===== config.mk =====
export PLATFORM = asap7
export DESIGN_NAME = reg_add
export DESIGN_NICKNAME = d
export VERILOG_FILES = /design/src/rtl/cpu_pkg.sv /design/src/rtl/decimal_adjust.sv /design/src/rtl/reg_add.sv
export SDC_FILE = /design/constraint.sdc
export NUM_CORES = 1
export LEC_CHECK = 0
export ABC_AREA = 1
export ABC_CLOCK_PERIOD_IN_PS = 454
export BUFFER_PORTS_ARGS = -buffer_cell BUFx4_ASAP7_75t_R
export CAP_MARGIN = 5
export CORE_ASPECT_RATIO = 1.1
export CORE_MARGIN = 1.2
export CORE_UTILIZATION = 39
export CORNER = TC
export CTS_CLUSTER_SIZE = 8
export DETAILED_ROUTE_END_ITERATION = 10
export PLACE_DENSITY = 0.74
export SYNTH_ARGS = -nofsm -noshare
export SYNTH_HDL_FRONTEND = slang
export SYNTH_SLANG_ARGS = --single-unit
export TNS_END_PERCENT = 50

===== constraint.sdc =====
# times in ps, capacitances in fF
create_clock -name CLK -period 454 [get_ports CLK]
set_input_delay 68.1 -clock CLK [delete_from_list [all_inputs] [get_ports CLK]]
set_output_delay 68.1 -clock CLK [all_outputs]
set_load 5 [all_outputs]

===== src/rtl/cpu_pkg.sv =====
// ---------------------------------------------------------------------------
// cpu_pkg
// Types and constants shared by the 6502 datapath blocks.
//
// Contents:
//   add_state_t   - state of the ADD hold register (IDLE, ADJUST, HOLD)
//   BCD_LO_ADJ    - low-digit decimal correction term (8'h06)
//   BCD_HI_ADJ    - high-digit decimal correction term (8'h60)
//   BCD_MAX       - largest valid packed-BCD byte (8'h99)
//   sb_drive_mask - expands the split SB enables into a per-bit mask
// ---------------------------------------------------------------------------
package cpu_pkg;

  // IDLE   : nothing has been captured since reset
  // ADJUST : raw ALU value captured, BCD correction lands on the next edge
  // HOLD   : hold register contains a completed result
  typedef enum logic [1:0] {
    IDLE   = 2'd0,
    ADJUST = 2'd1,
    HOLD   = 2'd2
  } add_state_t;

  localparam logic [7:0] BCD_LO_ADJ = 8'h06;
  localparam logic [7:0] BCD_HI_ADJ = 8'h60;
  localparam logic [7:0] BCD_MAX    = 8'h99;

  // SB is split: one enable covers bits 6:0, another covers bit 7.
  function automatic logic [7:0] sb_drive_mask(input logic high_en,
                                               input logic low_en);
    return {high_en, {7{low_en}}};
  endfunction

endpackage : cpu_pkg


===== src/rtl/decimal_adjust.sv =====
// ---------------------------------------------------------------------------
// decimal_adjust
// Combinational packed-BCD correction of a raw binary ALU result.
// Only present when DECIMAL_MODE_EN is defined.
//
// Ports:
//   raw        in  8  raw binary ALU result
//   carry      in  1  raw ALU carry (for subtract: 1 = no borrow)
//   half_carry in  1  raw carry out of bit 3 (for subtract: 1 = no borrow)
//   sub        in  1  0 = correct an addition, 1 = correct a subtraction
//   result     out 8  corrected BCD value
//   carry_out  out 1  corrected decimal carry
// ---------------------------------------------------------------------------
`ifdef DECIMAL_MODE_EN
module decimal_adjust
  import cpu_pkg::*;
(
  input  logic [7:0] raw,
  input  logic       carry,
  input  logic       half_carry,
  input  logic       sub,
  output logic [7:0] result,
  output logic       carry_out
);

  logic       lo_fix;
  logic       hi_fix;
  logic [7:0] add_result;
  logic [7:0] sub_result;

  // Addition: a digit needs +6 when it overflowed (carry out of it) or
  // landed on a non-decimal code. The high test looks at the whole byte so
  // a low-digit fix that ripples into the high digit is accounted for.
  assign lo_fix = half_carry | (raw[3:0] > 4'd9);
  assign hi_fix = carry | (raw > BCD_MAX);

  assign add_result = raw
                    + (lo_fix ? BCD_LO_ADJ : 8'h00)
                    + (hi_fix ? BCD_HI_ADJ : 8'h00);

  // Subtraction: a digit that borrowed (its carry flag is 0) wrapped past
  // 0 in binary, so 6 is taken back off it. Both sums wrap mod 256.
  assign sub_result = raw
                    - (half_carry ? 8'h00 : BCD_LO_ADJ)
                    - (carry      ? 8'h00 : BCD_HI_ADJ);

  always_comb begin
    result    = add_result;
    carry_out = hi_fix;
    if (sub) begin
      result    = sub_result;
      carry_out = carry;
    end
  end

endmodule : decimal_adjust
`endif


===== src/rtl/reg_add.sv =====
// ---------------------------------------------------------------------------
// reg_add
// ADD hold register at the output of the 6502 ALU. Captures the ALU result
// and carry/overflow flags, optionally applies a one-cycle BCD correction,
// then holds the result and drives it onto SB (bits 6:0 / bit 7 split) and
// ADL under control-unit enables.
//
// Configuration macro:
//   DECIMAL_MODE_EN  defined   : DECIMAL=1 loads take a correction cycle
//                               in ADJUST (2-cycle latency, BUSY for 1)
//                    undefined : DECIMAL and SUB ignored, every load is
//                               binary, BUSY tied 0, ADJUST never entered
//
// Ports:
//   CLK            in  1  clock, rising edge
//   RST_N          in  1  asynchronous active-low reset
//   FROM_ALU       in  8  raw ALU result
//   ALU_CARRY      in  1  ALU carry out
//   ALU_OVF        in  1  ALU signed overflow
//   ALU_HALF_CARRY in  1  carry out of bit 3
//   ADD_LOAD       in  1  capture request (ignored while in ADJUST)
//   DECIMAL        in  1  apply BCD correction to this capture
//   SUB            in  1  correction mode: 0 add, 1 subtract
//   SB_LOW_EN      in  1  drive bits 6:0 onto SB
//   SB_HIGH_EN     in  1  drive bit 7 onto SB
//   ADL_EN         in  1  drive all 8 bits onto ADL
//   SB_DATA        out 8  held value masked by SB_DRIVE
//   SB_DRIVE       out 8  per-bit SB drive mask
//   ADL_DATA       out 8  held value when ADL_DRIVE, else 0
//   ADL_DRIVE      out 1  ADL drive active
//   ACR            out 1  held carry (after correction)
//   AVR            out 1  held overflow (raw ALU value)
//   VALID          out 1  state is HOLD
//   BUSY           out 1  state is ADJUST
//
// Handshake: ADD_LOAD is a single-cycle request sampled on each rising edge
// while in IDLE or HOLD; it has no ready. VALID is the completion
// indication and stays high until reset or a decimal load moves to ADJUST.
// ---------------------------------------------------------------------------
module reg_add
  import cpu_pkg::*;
(
  input  logic       CLK,
  input  logic       RST_N,
  input  logic [7:0] FROM_ALU,
  input  logic       ALU_CARRY,
  input  logic       ALU_OVF,
  input  logic       ALU_HALF_CARRY,
  input  logic       ADD_LOAD,
  input  logic       DECIMAL,
  input  logic       SUB,
  input  logic       SB_LOW_EN,
  input  logic       SB_HIGH_EN,
  input  logic       ADL_EN,
  output logic [7:0] SB_DATA,
  output logic [7:0] SB_DRIVE,
  output logic [7:0] ADL_DATA,
  output logic       ADL_DRIVE,
  output logic       ACR,
  output logic       AVR,
  output logic       VALID,
  output logic       BUSY
);

  add_state_t state;
  logic [7:0] hold_reg;
  logic       acr_q;
  logic       avr_q;
  logic       in_hold;

`ifdef DECIMAL_MODE_EN
  // During ADJUST, hold_reg/acr_q carry the raw ALU value and carry; the
  // half carry and mode are kept alongside so the corrector sees a stable
  // operand set regardless of what the ALU is doing that cycle.
  logic       hc_q;
  logic       sub_q;
  logic [7:0] adj_result;
  logic       adj_carry;

  decimal_adjust u_decimal_adjust (
    .raw        (hold_reg),
    .carry      (acr_q),
    .half_carry (hc_q),
    .sub        (sub_q),
    .result     (adj_result),
    .carry_out  (adj_carry)
  );
`else
  // Decimal controls have no effect in a binary-only build.
  logic unused_decimal_inputs;
  assign unused_decimal_inputs = &{1'b0, DECIMAL, SUB, ALU_HALF_CARRY};
`endif

  always_ff @(posedge CLK or negedge RST_N) begin
    if (!RST_N) begin
      state    <= IDLE;
      hold_reg <= 8'h00;
      acr_q    <= 1'b0;
      avr_q    <= 1'b0;
`ifdef DECIMAL_MODE_EN
      hc_q     <= 1'b0;
      sub_q    <= 1'b0;
`endif
    end else begin
      case (state)
        IDLE, HOLD: begin
          if (ADD_LOAD) begin
            hold_reg <= FROM_ALU;
            acr_q    <= ALU_CARRY;
            avr_q    <= ALU_OVF;
`ifdef DECIMAL_MODE_EN
            if (DECIMAL) begin
              hc_q  <= ALU_HALF_CARRY;
              sub_q <= SUB;
              state <= ADJUST;
            end else begin
              state <= HOLD;
            end
`else
            state <= HOLD;
`endif
          end
        end
`ifdef DECIMAL_MODE_EN
        // Correction lands here; any ADD_LOAD this cycle is dropped, not
        // queued. AVR keeps the raw overflow captured on entry.
        ADJUST: begin
          hold_reg <= adj_result;
          acr_q    <= adj_carry;
          state    <= HOLD;
        end
`endif
        default: state <= IDLE;
      endcase
    end
  end

  // Drives follow the current held value; only a completed result is ever
  // put on a bus, so enables in IDLE/ADJUST are masked off.
  assign in_hold   = (state == HOLD);
  assign SB_DRIVE  = in_hold ? sb_drive_mask(SB_HIGH_EN, SB_LOW_EN) : 8'h00;
  assign SB_DATA   = hold_reg & SB_DRIVE;
  assign ADL_DRIVE = in_hold & ADL_EN;
  assign ADL_DATA  = ADL_DRIVE ? hold_reg : 8'h00;

  assign ACR   = acr_q;
  assign AVR   = avr_q;
  assign VALID = in_hold;
  assign BUSY  = (state == ADJUST);

endmodule : reg_add

==> run_summary.xml, run 1 <==
<?xml version="1.0" encoding="UTF-8"?>
<metrics>
  <group name="setup_path">
    <metric name="cpLargestDelayFamily" unit="">buffers and inverters</metric>
    <metric name="critPathMaxFanout" unit="">8</metric>
    <metric name="worst_setup_path_end_kind" unit="">output port</metric>
    <metric name="path_cells" unit="">INVx5, NAND2x2, INVx1, BUFx4</metric>
    <metric name="critical_path.max_stage_delay" unit="ps">82</metric>
    <metric name="critical-path-slowest-cell" unit="">DFFASRHQNx1_ASAP7_75t_R</metric>
    <metric name="worst-path-buf-inv" unit="">3</metric>
    <metric name="timing.critical_path.arrival" unit="ps">245</metric>
    <metric name="timing.critical_path.from_type" unit="">register</metric>
    <metric name="critPathKind" unit="">register to output port</metric>
    <metric name="worst_ep_required_time" unit="ps">386</metric>
  </group>
  <group name="grt">
    <metric name="globalRoute.totalOverflow" unit="">0</metric>
    <metric name="grt_pass1_vias" unit="">685</metric>
    <metric name="grt_pass1_wl" unit="µm">303</metric>
    <metric name="track_usage" unit="%">4.56</metric>
    <metric name="largest_net_degree_at_the_start_of_global_routing" unit="">22</metric>
  </group>
  <group name="timing">
    <metric name="relSlewSlack" unit="%">81.0</metric>
    <metric name="timing.final.max_slew_violations" unit="">0</metric>
    <metric name="timing.clock.skew" unit="ps">0</metric>
    <metric name="post-route-period-util" unit="%">69.0</metric>
    <metric name="setup-violations-final" unit="">0</metric>
    <metric name="final_critical_path_setup_slack" unit="ps">141</metric>
    <metric name="timing.final.hold_violations" unit="">0</metric>
    <metric name="timing_worst_slew_pin_value" unit="ps">60.8</metric>
    <metric name="grt_setup_unrepaired" unit="">no</metric>
    <metric name="final.min_clock_period" unit="ps">313</metric>
    <metric name="timing.setup.tns" unit="ps">0</metric>
    <metric name="fmax" unit="MHz">3190</metric>
  </group>
  <group name="synthesis">
    <metric name="post_synth_inst_count" unit="">68</metric>
    <metric name="yosys_register_bits" unit="">11</metric>
    <metric name="yosys_warnings" unit="">1</metric>
    <metric name="post_synth.cell_area_avg" unit="µm²">0.136</metric>
    <metric name="yosysUniqueCellTypes" unit="">13</metric>
    <metric name="mappedNetlistArea" unit="µm²">9.23</metric>
    <metric name="synth.yosys.seq_area_share" unit="%">45.2</metric>
  </group>
  <group name="place">
    <metric name="dp_hpwl" unit="µm">169</metric>
    <metric name="placement.io_buffers" unit="">43</metric>
    <metric name="place_ws" unit="ps">189</metric>
    <metric name="gp_congestion" unit="">0.473</metric>
    <metric name="placedInstanceArea" unit="µm²">14.4</metric>
  </group>
  <group name="finish">
    <metric name="largest_reg_flops" unit="">8</metric>
    <metric name="drive_gt1_share" unit="%">44.0</metric>
    <metric name="area.growth.synth_to_final" unit="%">61.0</metric>
    <metric name="layout_common_cells" unit="">BUFx4_ASAP7_75t_R (43), NOR2x1_ASAP7_75t_R (16), DFFASRHQNx1_ASAP7_75t_R (11), TIEHIx1_ASAP7_75t_R (11)</metric>
    <metric name="postLayoutCellArea" unit="µm²">14.9</metric>
    <metric name="finish.net_count" unit="">136</metric>
    <metric name="antenna_diode_count" unit="">0</metric>
    <metric name="final_common_cell" unit="">BUFx4_ASAP7_75t_R</metric>
    <metric name="post-route-util" unit="%">66.6</metric>
  </group>
  <group name="clock_network">
    <metric name="tritoncts.num_buffers" unit="">3</metric>
    <metric name="cts_tree" unit="">built</metric>
    <metric name="cts_buffer_depth" unit="">2</metric>
    <metric name="cts.sink_count" unit="">11</metric>
    <metric name="clk_latency" unit="ps">41</metric>
    <metric name="register_clock_pin_slew_on_the_reported_worst_setup_and_hold_paths" unit="ps">23</metric>
    <metric name="clock_tree_root_driver_cell" unit="">BUFx2_ASAP7_75t_R</metric>
    <metric name="post_cts.repair.setup_buffers" unit="">0</metric>
    <metric name="cts_hold_buf" unit="">0</metric>
    <metric name="h_tree_levels" unit="">1</metric>
    <metric name="ctsResizeCount" unit="">0</metric>
  </group>
  <group name="outcome">
    <metric name="run_status" unit="">completed</metric>
  </group>
  <group name="routing">
    <metric name="via_count" unit="">732</metric>
    <metric name="ant_nets" unit="">0</metric>
    <metric name="remaining_drc_errors" unit="">0</metric>
    <metric name="detail_route.wl_per_cell" unit="µm">1.26</metric>
    <metric name="drt_first_iter_violations" unit="">0</metric>
    <metric name="totalWireLength" unit="µm">191</metric>
    <metric name="wl_m2" unit="µm">71</metric>
    <metric name="drt-vias-per-instance" unit="">4.82</metric>
    <metric name="m3RoutedLength" unit="µm">82</metric>
    <metric name="firstDrtPassIters" unit="">1</metric>
    <metric name="m4_length" unit="µm">17</metric>
    <metric name="highest-signal-layer" unit="">M5</metric>
  </group>
  <group name="floorplanning">
    <metric name="fp.dieArea" unit="µm²">52.8</metric>
    <metric name="io_pins" unit="">48</metric>
    <metric name="die_y" unit="µm">7.50</metric>
    <metric name="initial_utilization" unit="%">41.4</metric>
    <metric name="core_area" unit="µm²">22.3</metric>
    <metric name="die_width" unit="µm">7.04</metric>
    <metric name="core.rowCount" unit="">18</metric>
  </group>
  <group name="power_and_ir_drop">
    <metric name="total_power" unit="W">0.0000832</metric>
    <metric name="power-per-cell-area" unit="nW/µm²">5600</metric>
    <metric name="power.static_leakage" unit="nW">11.4</metric>
    <metric name="max-vdd-ir-drop" unit="V">0.00193</metric>
  </group>
  <group name="hold_path">
    <metric name="path_type_of_the_worst_min_delay_path" unit="">input pin to asynchronous set/reset pin</metric>
  </group>
  <group name="job">
    <metric name="drv.max_cap_violation_count" unit="">0</metric>
  </group>
</metrics>
[synthesized netlist by cell type, drive strengths merged]
master	count	area share, %
NOR3	1	1.7
NAND2	12	13
TIELO	1	0.47
DFFASRHQN	11	45
NOR2	16	15
OAI21	10	13
INV	6	3.5
TIEHI	1	0.47
OR2	1	0.95
BUF	9	7.3
[cell families (layout without fill, tap and decap cells)]
kind of cell	after synthesis	in the layout	share of synthesized area, %
DFF	11	11	45.2
AOI/OAI and AO/OA	10	10	12.6
buffers and inverters	15	53	10.7
and+or+nand+nor	30	30	30.5
other	2	12	0.948
[power breakdown]
group          switching (W)  internal [W]  total (W)
clock network      0.0000101     0.0000159  0.0000260
logic              0.0000164     0.0000125  0.0000290
registers         0.00000297     0.0000252  0.0000282
total              0.0000294     0.0000537  0.0000832
[final timing paths]
path,from,to,slack (ps),depth (start not counted)
max,state[1]$_DFFE_PN0P_,SB_DRIVE[6],141,4
min,RST_N,hold_reg[0]$_DFFE_PN0P_,24,1
max reg2reg,state[1]$_DFFE_PN0P_,state[1]$_DFFE_PN0P_,313,2
min reg2reg,AVR$_DFFE_PN0P_,AVR$_DFFE_PN0P_,56,1
max in group asynchronous,RST_N,hold_reg[1]$_DFFE_PN0P_,415,1
min in group CLK,FROM_ALU[3],hold_reg[3]$_DFFE_PN0P_,50,3
[final cells by class]
| cell class | instances | area [µm²] |
|---|---|---|
| clock buffers | 4 | 0.423 |
| multi-input cells | 40 | 3.98 |
| inverters | 6 | 0.321 |
| fillers | 132 | 7.45 |
| repair buffers | 43 | 4.39 |
| flip-flops and latches | 11 | 4.17 |
| well taps | 36 | 1.05 |
| tie cells | 12 | 0.525 |
[metal layers]
| metal | up-vias | global-route usage, % |
|---|---|---|
| M4 | 26 | 2.13 |
| M7 | - | 0 |
| M3 | 53 | 7.67 |
| M1 | 281 | - |
| M5 | 0 | 3.45 |
| M2 | 372 | 9.49 |
| M6 | 0 | 0 |
[stage by stage]
stage	hold slack, ps	cells
6_report	23.6	152
2_1_floorplan	46.9	78
3_3_place_gp	56.7	148
3_5_place_dp	56.6	148
5_1_grt	20.9	152
4_1_cts	23.5	152
(Power assumes the default switching activity.)
==> inputs of run 2 (changes only) <==
- ABC_CLOCK_PERIOD_IN_PS: 454 -> 300
- clock period: 454 -> 300 ps (I/O delays scaled with it)
==> run_summary.xml, run 2 (synthesized netlist as in run 1, its figures left out) <==
<?xml version="1.0" encoding="UTF-8"?>
<metrics>
  <group name="setup_path">
    <metric name="timing.critical_path.from_type" unit="">register</metric>
    <metric name="reg2reg_to" unit="">state[1]$_DFFE_PN0P_</metric>
    <metric name="worst_setup_path_end_kind" unit="">output port</metric>
    <metric name="cp-startpoint" unit="">state[1]$_DFFE_PN0P_</metric>
    <metric name="timing.critical_path.arrival" unit="ps">233</metric>
    <metric name="critPathKind" unit="">register to output port</metric>
    <metric name="r2r_setup_slack" unit="ps">159</metric>
    <metric name="worst_ep_required_time" unit="ps">255</metric>
    <metric name="timing.reg2reg.worst_path_depth" unit="">2</metric>
    <metric name="critPathMaxFanout" unit="">8</metric>
    <metric name="cp-endpoint" unit="">SB_DRIVE[4]</metric>
    <metric name="critical_path.reg2reg.startpoint" unit="">state[1]$_DFFE_PN0P_</metric>
  </group>
  <group name="finish">
    <metric name="drive_gt1_share" unit="%">45.3</metric>
    <metric name="area.growth.synth_to_final" unit="%">61.9</metric>
    <metric name="post-route-util" unit="%">67.0</metric>
    <metric name="layout_common_cells" unit="">BUFx4_ASAP7_75t_R (43), NOR2x1_ASAP7_75t_R (16), DFFASRHQNx1_ASAP7_75t_R (11), TIEHIx1_ASAP7_75t_R (11)</metric>
    <metric name="antenna_diode_count" unit="">0</metric>
    <metric name="largest_reg_flops" unit="">8</metric>
    <metric name="fillers" unit="">126</metric>
    <metric name="final_common_cell" unit="">BUFx4_ASAP7_75t_R</metric>
    <metric name="final-instance-count-excl-fill" unit="">153</metric>
    <metric name="finish.net_count" unit="">137</metric>
  </group>
  <group name="timing">
    <metric name="fmax" unit="MHz">3600</metric>
    <metric name="relSlewSlack" unit="%">81.0</metric>
    <metric name="post-route-period-util" unit="%">92.7</metric>
    <metric name="final_critical_path_setup_slack" unit="ps">21.9</metric>
    <metric name="timing.setup.tns" unit="ps">0</metric>
    <metric name="timing.clock.skew" unit="ps">0</metric>
    <metric name="timing_worst_slew_pin_value" unit="ps">60.8</metric>
    <metric name="grt_setup_unrepaired" unit="">no</metric>
    <metric name="setup-violations-final" unit="">0</metric>
    <metric name="timing.final.max_slew_violations" unit="">0</metric>
    <metric name="timing.final.hold_violations" unit="">0</metric>
    <metric name="final.min_clock_period" unit="ps">278</metric>
  </group>
  <group name="place">
    <metric name="placed_cells_incl_taps" unit="">148</metric>
    <metric name="dp_hpwl" unit="µm">167</metric>
    <metric name="gp_congestion" unit="">0.473</metric>
    <metric name="place_ws" unit="ps">57.2</metric>
    <metric name="placement.io_buffers" unit="">43</metric>
  </group>
  <group name="grt">
    <metric name="grt_pass1_vias" unit="">718</metric>
    <metric name="grt_most_used_layer" unit="">M2</metric>
    <metric name="track_usage" unit="%">4.67</metric>
    <metric name="gr_m2_demand_resource" unit="%">10.2</metric>
    <metric name="gr-usage-m4" unit="%">1.98</metric>
    <metric name="globalRoute.totalOverflow" unit="">0</metric>
    <metric name="grt_pass1_wl" unit="µm">308</metric>
    <metric name="groute.layer.m3.usage" unit="%">7.50</metric>
    <metric name="largest_net_degree_at_the_start_of_global_routing" unit="">22</metric>
  </group>
  <group name="routing">
    <metric name="firstDrtPassIters" unit="">1</metric>
    <metric name="via_count" unit="">712</metric>
    <metric name="ant_nets" unit="">0</metric>
    <metric name="drt_first_iter_violations" unit="">0</metric>
    <metric name="remaining_drc_errors" unit="">0</metric>
    <metric name="totalWireLength" unit="µm">192</metric>
    <metric name="drt-vias-per-instance" unit="">4.65</metric>
    <metric name="detail_route.wl_per_cell" unit="µm">1.25</metric>
  </group>
  <group name="outcome">
    <metric name="run_status" unit="">completed</metric>
  </group>
  <group name="floorplanning">
    <metric name="die_y" unit="µm">7.50</metric>
    <metric name="io_pins" unit="">48</metric>
    <metric name="fp.dieArea" unit="µm²">52.8</metric>
    <metric name="core.rowCount" unit="">18</metric>
    <metric name="core_area" unit="µm²">22.3</metric>
    <metric name="die_width" unit="µm">7.04</metric>
    <metric name="initial_utilization" unit="%">41.4</metric>
  </group>
  <group name="clock_network">
    <metric name="tritoncts.num_buffers" unit="">3</metric>
    <metric name="register_clock_pin_slew_on_the_reported_worst_setup_and_hold_paths" unit="ps">23</metric>
    <metric name="cts_tree" unit="">built</metric>
    <metric name="clock_tree_root_driver_cell" unit="">BUFx2_ASAP7_75t_R</metric>
    <metric name="h_tree_levels" unit="">1</metric>
    <metric name="clk_latency" unit="ps">40</metric>
    <metric name="cts.sink_count" unit="">11</metric>
    <metric name="cts_buffer_depth" unit="">2</metric>
  </group>
  <group name="hold_path">
    <metric name="path_type_of_the_worst_min_delay_path" unit="">input pin to asynchronous set/reset pin</metric>
  </group>
  <group name="job">
    <metric name="drv.max_cap_violation_count" unit="">0</metric>
  </group>
  <group name="power_and_ir_drop">
    <metric name="max-vdd-ir-drop" unit="V">0.00301</metric>
    <metric name="power-per-cell-area" unit="nW/µm²">8430</metric>
    <metric name="power.static_leakage" unit="nW">11.4</metric>
  </group>
</metrics>
-- run 2: cell types whose count changed in the layout (fill, tap and decap cells not counted), sizes merged --
cell / delta
BUF: +1
-- run 2: where the power goes --
group / total (W) / switching [W] / internal (W)
sequential: 0.0000426 / 0.00000448 / 0.0000381
combinational: 0.0000442 / 0.0000250 / 0.0000192
clock: 0.0000392 / 0.0000151 / 0.0000241
total: 0.000126 / 0.0000446 / 0.0000815
-- run 2: layout make-up --
| cell class | count | area (µm²) | share of cell area [%] |
|---|---|---|---|
| Multi-Input combinational cell | 40 | 3.98 | 26.6 |
| Timing Repair Buffer | 44 | 4.46 | 29.9 |
| Clock buffer | 4 | 0.423 | 2.83 |
| Inverter | 6 | 0.335 | 2.24 |
| Tie cell | 12 | 0.525 | 3.51 |
| Sequential cell | 11 | 4.17 | 27.9 |
| Tap cell | 36 | 1.05 | 7.02 |
-- run 2: per-stage QoR --
stage / hold slack, ps / cell area [µm²] / power (W)
3_5_place_dp: 49.2 / 14.4 / 0.0000880
3_3_place_gp: 49.0 / 14.4 / 0.0000876
4_1_cts: 0.684 / 14.9 / 0.000127
6_report: 16.0 / 14.9 / 0.000126
2_1_floorplan: 23.8 / 9.67 / 0.0000697
5_1_grt: 13.8 / 14.9 / 0.000131
-- run 2: how the worst min path moves through the flow --
stage               start                      end  slack (ps)  cells past startpoint
floorplan           RST_N          ACR$_DFFE_PN0P_          24                      0
global placement    RST_N  hold_reg[0]$_DFFE_PN0P_          49                      1
detailed placement  RST_N  hold_reg[0]$_DFFE_PN0P_          49                      1
CTS                 RST_N  hold_reg[0]$_DFFE_PN0P_         0.7                      1
global route        RST_N          AVR$_DFFE_PN0P_          14                      2
finish              RST_N  hold_reg[0]$_DFFE_PN0P_          16                      2
-- run 2: layer usage --
layer	vias to the layer above	wire (µm)	part of all wire, %
M3	50	83	43
M4	26	16	8.3
M5	0	18	9.4
M7	-	0	0
M2	353	74	39
M6	0	0	0
M1	283	-	-
-- run 2: timing repair --
item | in CTS | in global routing
hold buffers | 0 | 1
setup buffers | 0 | 0
hold endpoints to repair | 0 | 7
setup endpoints to repair | 0 | 7
resized for setup | 0 | 1
-- run 2: worst max-delay path, stage by stage (launching register included) --
cell                     delay, ps
DFFASRHQNx1_ASAP7_75t_R         82
INVx5_ASAP7_75t_R               18
NAND2x2_ASAP7_75t_R             30
INVx2_ASAP7_75t_R               22
BUFx4_ASAP7_75t_R               37
==> inputs of run 3 (changes only) <==
- BUFFER_PORTS_ARGS: -buffer_cell BUFx4_ASAP7_75t_R -> -buffer_cell BUFx2_ASAP7_75t_R
==> run_summary.xml, run 3 (synthesized netlist as in run 1, its figures left out) <==
<?xml version="1.0" encoding="UTF-8"?>
<metrics>
  <group name="floorplanning">
    <metric name="initial_utilization" unit="%">41.4</metric>
    <metric name="fp.dieArea" unit="µm²">52.8</metric>
    <metric name="die_width" unit="µm">7.04</metric>
    <metric name="core_area" unit="µm²">22.3</metric>
    <metric name="core.rowCount" unit="">18</metric>
    <metric name="io_pins" unit="">48</metric>
    <metric name="die_y" unit="µm">7.50</metric>
  </group>
  <group name="clock_network">
    <metric name="cts_buffer_depth" unit="">2</metric>
    <metric name="register_clock_pin_slew_on_the_reported_worst_setup_and_hold_paths" unit="ps">22</metric>
    <metric name="h_tree_levels" unit="">1</metric>
    <metric name="tritoncts.num_buffers" unit="">3</metric>
    <metric name="cts_tree" unit="">built</metric>
    <metric name="clock_tree_root_driver_cell" unit="">BUFx2_ASAP7_75t_R</metric>
    <metric name="clk_latency" unit="ps">40</metric>
    <metric name="cts.sink_count" unit="">11</metric>
    <metric name="ctsResizeCount" unit="">0</metric>
  </group>
  <group name="routing">
    <metric name="firstDrtPassIters" unit="">2</metric>
    <metric name="drt-vias-per-instance" unit="">4.69</metric>
    <metric name="ant_nets" unit="">0</metric>
    <metric name="remaining_drc_errors" unit="">0</metric>
    <metric name="m4_length" unit="µm">15</metric>
    <metric name="drt_first_iter_violations" unit="">2</metric>
    <metric name="wl_m2" unit="µm">72</metric>
    <metric name="via_count" unit="">718</metric>
    <metric name="totalWireLength" unit="µm">191</metric>
    <metric name="m3RoutedLength" unit="µm">81</metric>
    <metric name="highest-signal-layer" unit="">M5</metric>
    <metric name="detail_route.wl_per_cell" unit="µm">1.25</metric>
  </group>
  <group name="grt">
    <metric name="track_usage" unit="%">4.63</metric>
    <metric name="largest_net_degree_at_the_start_of_global_routing" unit="">22</metric>
    <metric name="grt_pass1_vias" unit="">732</metric>
    <metric name="globalRoute.totalOverflow" unit="">0</metric>
    <metric name="grt_pass1_wl" unit="µm">312</metric>
  </group>
  <group name="timing">
    <metric name="timing.clock.skew" unit="ps">0</metric>
    <metric name="holdWs" unit="ps">14.4</metric>
    <metric name="post-route-period-util" unit="%">95.5</metric>
    <metric name="timing.setup.tns" unit="ps">0</metric>
    <metric name="timing_worst_slew_pin_value" unit="ps">108</metric>
    <metric name="final.min_clock_period" unit="ps">286</metric>
    <metric name="setup-violations-final" unit="">0</metric>
    <metric name="fmax" unit="MHz">3490</metric>
    <metric name="grt_setup_unrepaired" unit="">no</metric>
    <metric name="timing.final.max_slew_violations" unit="">0</metric>
    <metric name="timing.final.hold_violations" unit="">0</metric>
    <metric name="relSlewSlack" unit="%">66.4</metric>
    <metric name="final_critical_path_setup_slack" unit="ps">13.5</metric>
  </group>
  <group name="setup_path">
    <metric name="critical-path-slowest-cell" unit="">DFFASRHQNx1_ASAP7_75t_R</metric>
    <metric name="worst_ep_required_time" unit="ps">255</metric>
    <metric name="path_cells" unit="">INVx5, NAND2x2, INVx1, BUFx2</metric>
    <metric name="timing.critical_path.from_type" unit="">register</metric>
    <metric name="critPathMaxFanout" unit="">8</metric>
    <metric name="reg2reg_to" unit="">state[1]$_DFFE_PN0P_</metric>
    <metric name="critical_path.reg2reg.startpoint" unit="">state[1]$_DFFE_PN0P_</metric>
    <metric name="worst_setup_path_end_kind" unit="">output port</metric>
    <metric name="critical_path.max_stage_delay" unit="ps">82</metric>
    <metric name="timing.reg2reg.worst_path_depth" unit="">2</metric>
    <metric name="critPathKind" unit="">register to output port</metric>
    <metric name="r2r_setup_slack" unit="ps">158</metric>
    <metric name="timing.critical_path.arrival" unit="ps">241</metric>
  </group>
  <group name="outcome">
    <metric name="run_status" unit="">completed</metric>
  </group>
  <group name="finish">
    <metric name="layout_common_cells" unit="">BUFx2_ASAP7_75t_R (47), NOR2x1_ASAP7_75t_R (16), DFFASRHQNx1_ASAP7_75t_R (11), TIEHIx1_ASAP7_75t_R (11)</metric>
    <metric name="finish.net_count" unit="">137</metric>
    <metric name="area.growth.synth_to_final" unit="%">48.2</metric>
    <metric name="post-route-util" unit="%">61.3</metric>
    <metric name="largest_reg_flops" unit="">8</metric>
    <metric name="drive_gt1_share" unit="%">44.4</metric>
    <metric name="final_common_cell" unit="">BUFx2_ASAP7_75t_R</metric>
    <metric name="antenna_diode_count" unit="">0</metric>
    <metric name="fillers" unit="">148</metric>
  </group>
  <group name="place">
    <metric name="dp_hpwl" unit="µm">168</metric>
    <metric name="gp_congestion" unit="">0.483</metric>
    <metric name="placement.io_buffers" unit="">43</metric>
    <metric name="place_ws" unit="ps">61.4</metric>
  </group>
  <group name="power_and_ir_drop">
    <metric name="power.static_leakage" unit="nW">8.91</metric>
    <metric name="max-vdd-ir-drop" unit="V">0.00259</metric>
    <metric name="power-per-cell-area" unit="nW/µm²">8740</metric>
    <metric name="total_power" unit="W">0.000120</metric>
  </group>
  <group name="hold_path">
    <metric name="path_type_of_the_worst_min_delay_path" unit="">input pin to asynchronous set/reset pin</metric>
  </group>
  <group name="job">
    <metric name="drv.max_cap_violation_count" unit="">0</metric>
  </group>
</metrics>
==> run 3: metal layers <==
layer | up-vias | GRT usage (%)
M6 | 0 | 0
M5 | 0 | 3.53
M1 | 283 | -
M3 | 51 | 8.08
M7 | - | 0
M2 | 359 | 9.32
M4 | 25 | 2.13
==> run 3: worst max-delay path by stage <==
stage	to	from
after global placement	SB_DRIVE[4]	state[1]$_DFFE_PN0P_
after detailed placement	SB_DRIVE[0]	state[1]$_DFFE_PN0P_
after global routing	SB_DRIVE[1]	state[1]$_DFFE_PN0P_
after floorplan	SB_DRIVE[1]	state[1]$_DFFE_PN0P_
final	SB_DRIVE[0]	state[1]$_DFFE_PN0P_
after CTS	SB_DRIVE[0]	state[1]$_DFFE_PN0P_
==> run 3: power by group <==
group / switching (W) / leakage [nW] / internal, W
Combinational: 0.0000250 / 6.45 / 0.0000129
Sequential: 0.00000456 / 1.94 / 0.0000382
Clock: 0.0000148 / 0.512 / 0.0000241
Total: 0.0000444 / 8.91 / 0.0000752
==> run 3: layout make-up <==
type,instances,area (µm²),area share [%]
timing repair buffer,44,3.21,23.5
inverter,6,0.321,2.35
tie,12,0.525,3.84
sequential,11,4.17,30.5
clock buffer,4,0.423,3.09
multi-input combinational,40,3.98,29.1
tap,36,1.05,7.68
==> run 3: critical path: cells and delay by family, from the launching register on <==
family	cells	cell delay, ps
simple gates	1	30
buf+inv	3	86
flops	1	82
==> run 3: timing repair <==
| action | in CTS | in global routing |
|---|---|---|
| setup buffers | 0 | 0 |
| hold buffers | 1 | 0 |
| endpoints found under the hold margin | 3 | 0 |
==> run 3: stage by stage <==
stage               cells  cell area, µm²
CTS                   153            13.7
detailed placement    148            13.2
global route          153            13.7
finish                153            13.7
floorplan              78            9.67
global placement      148            13.2
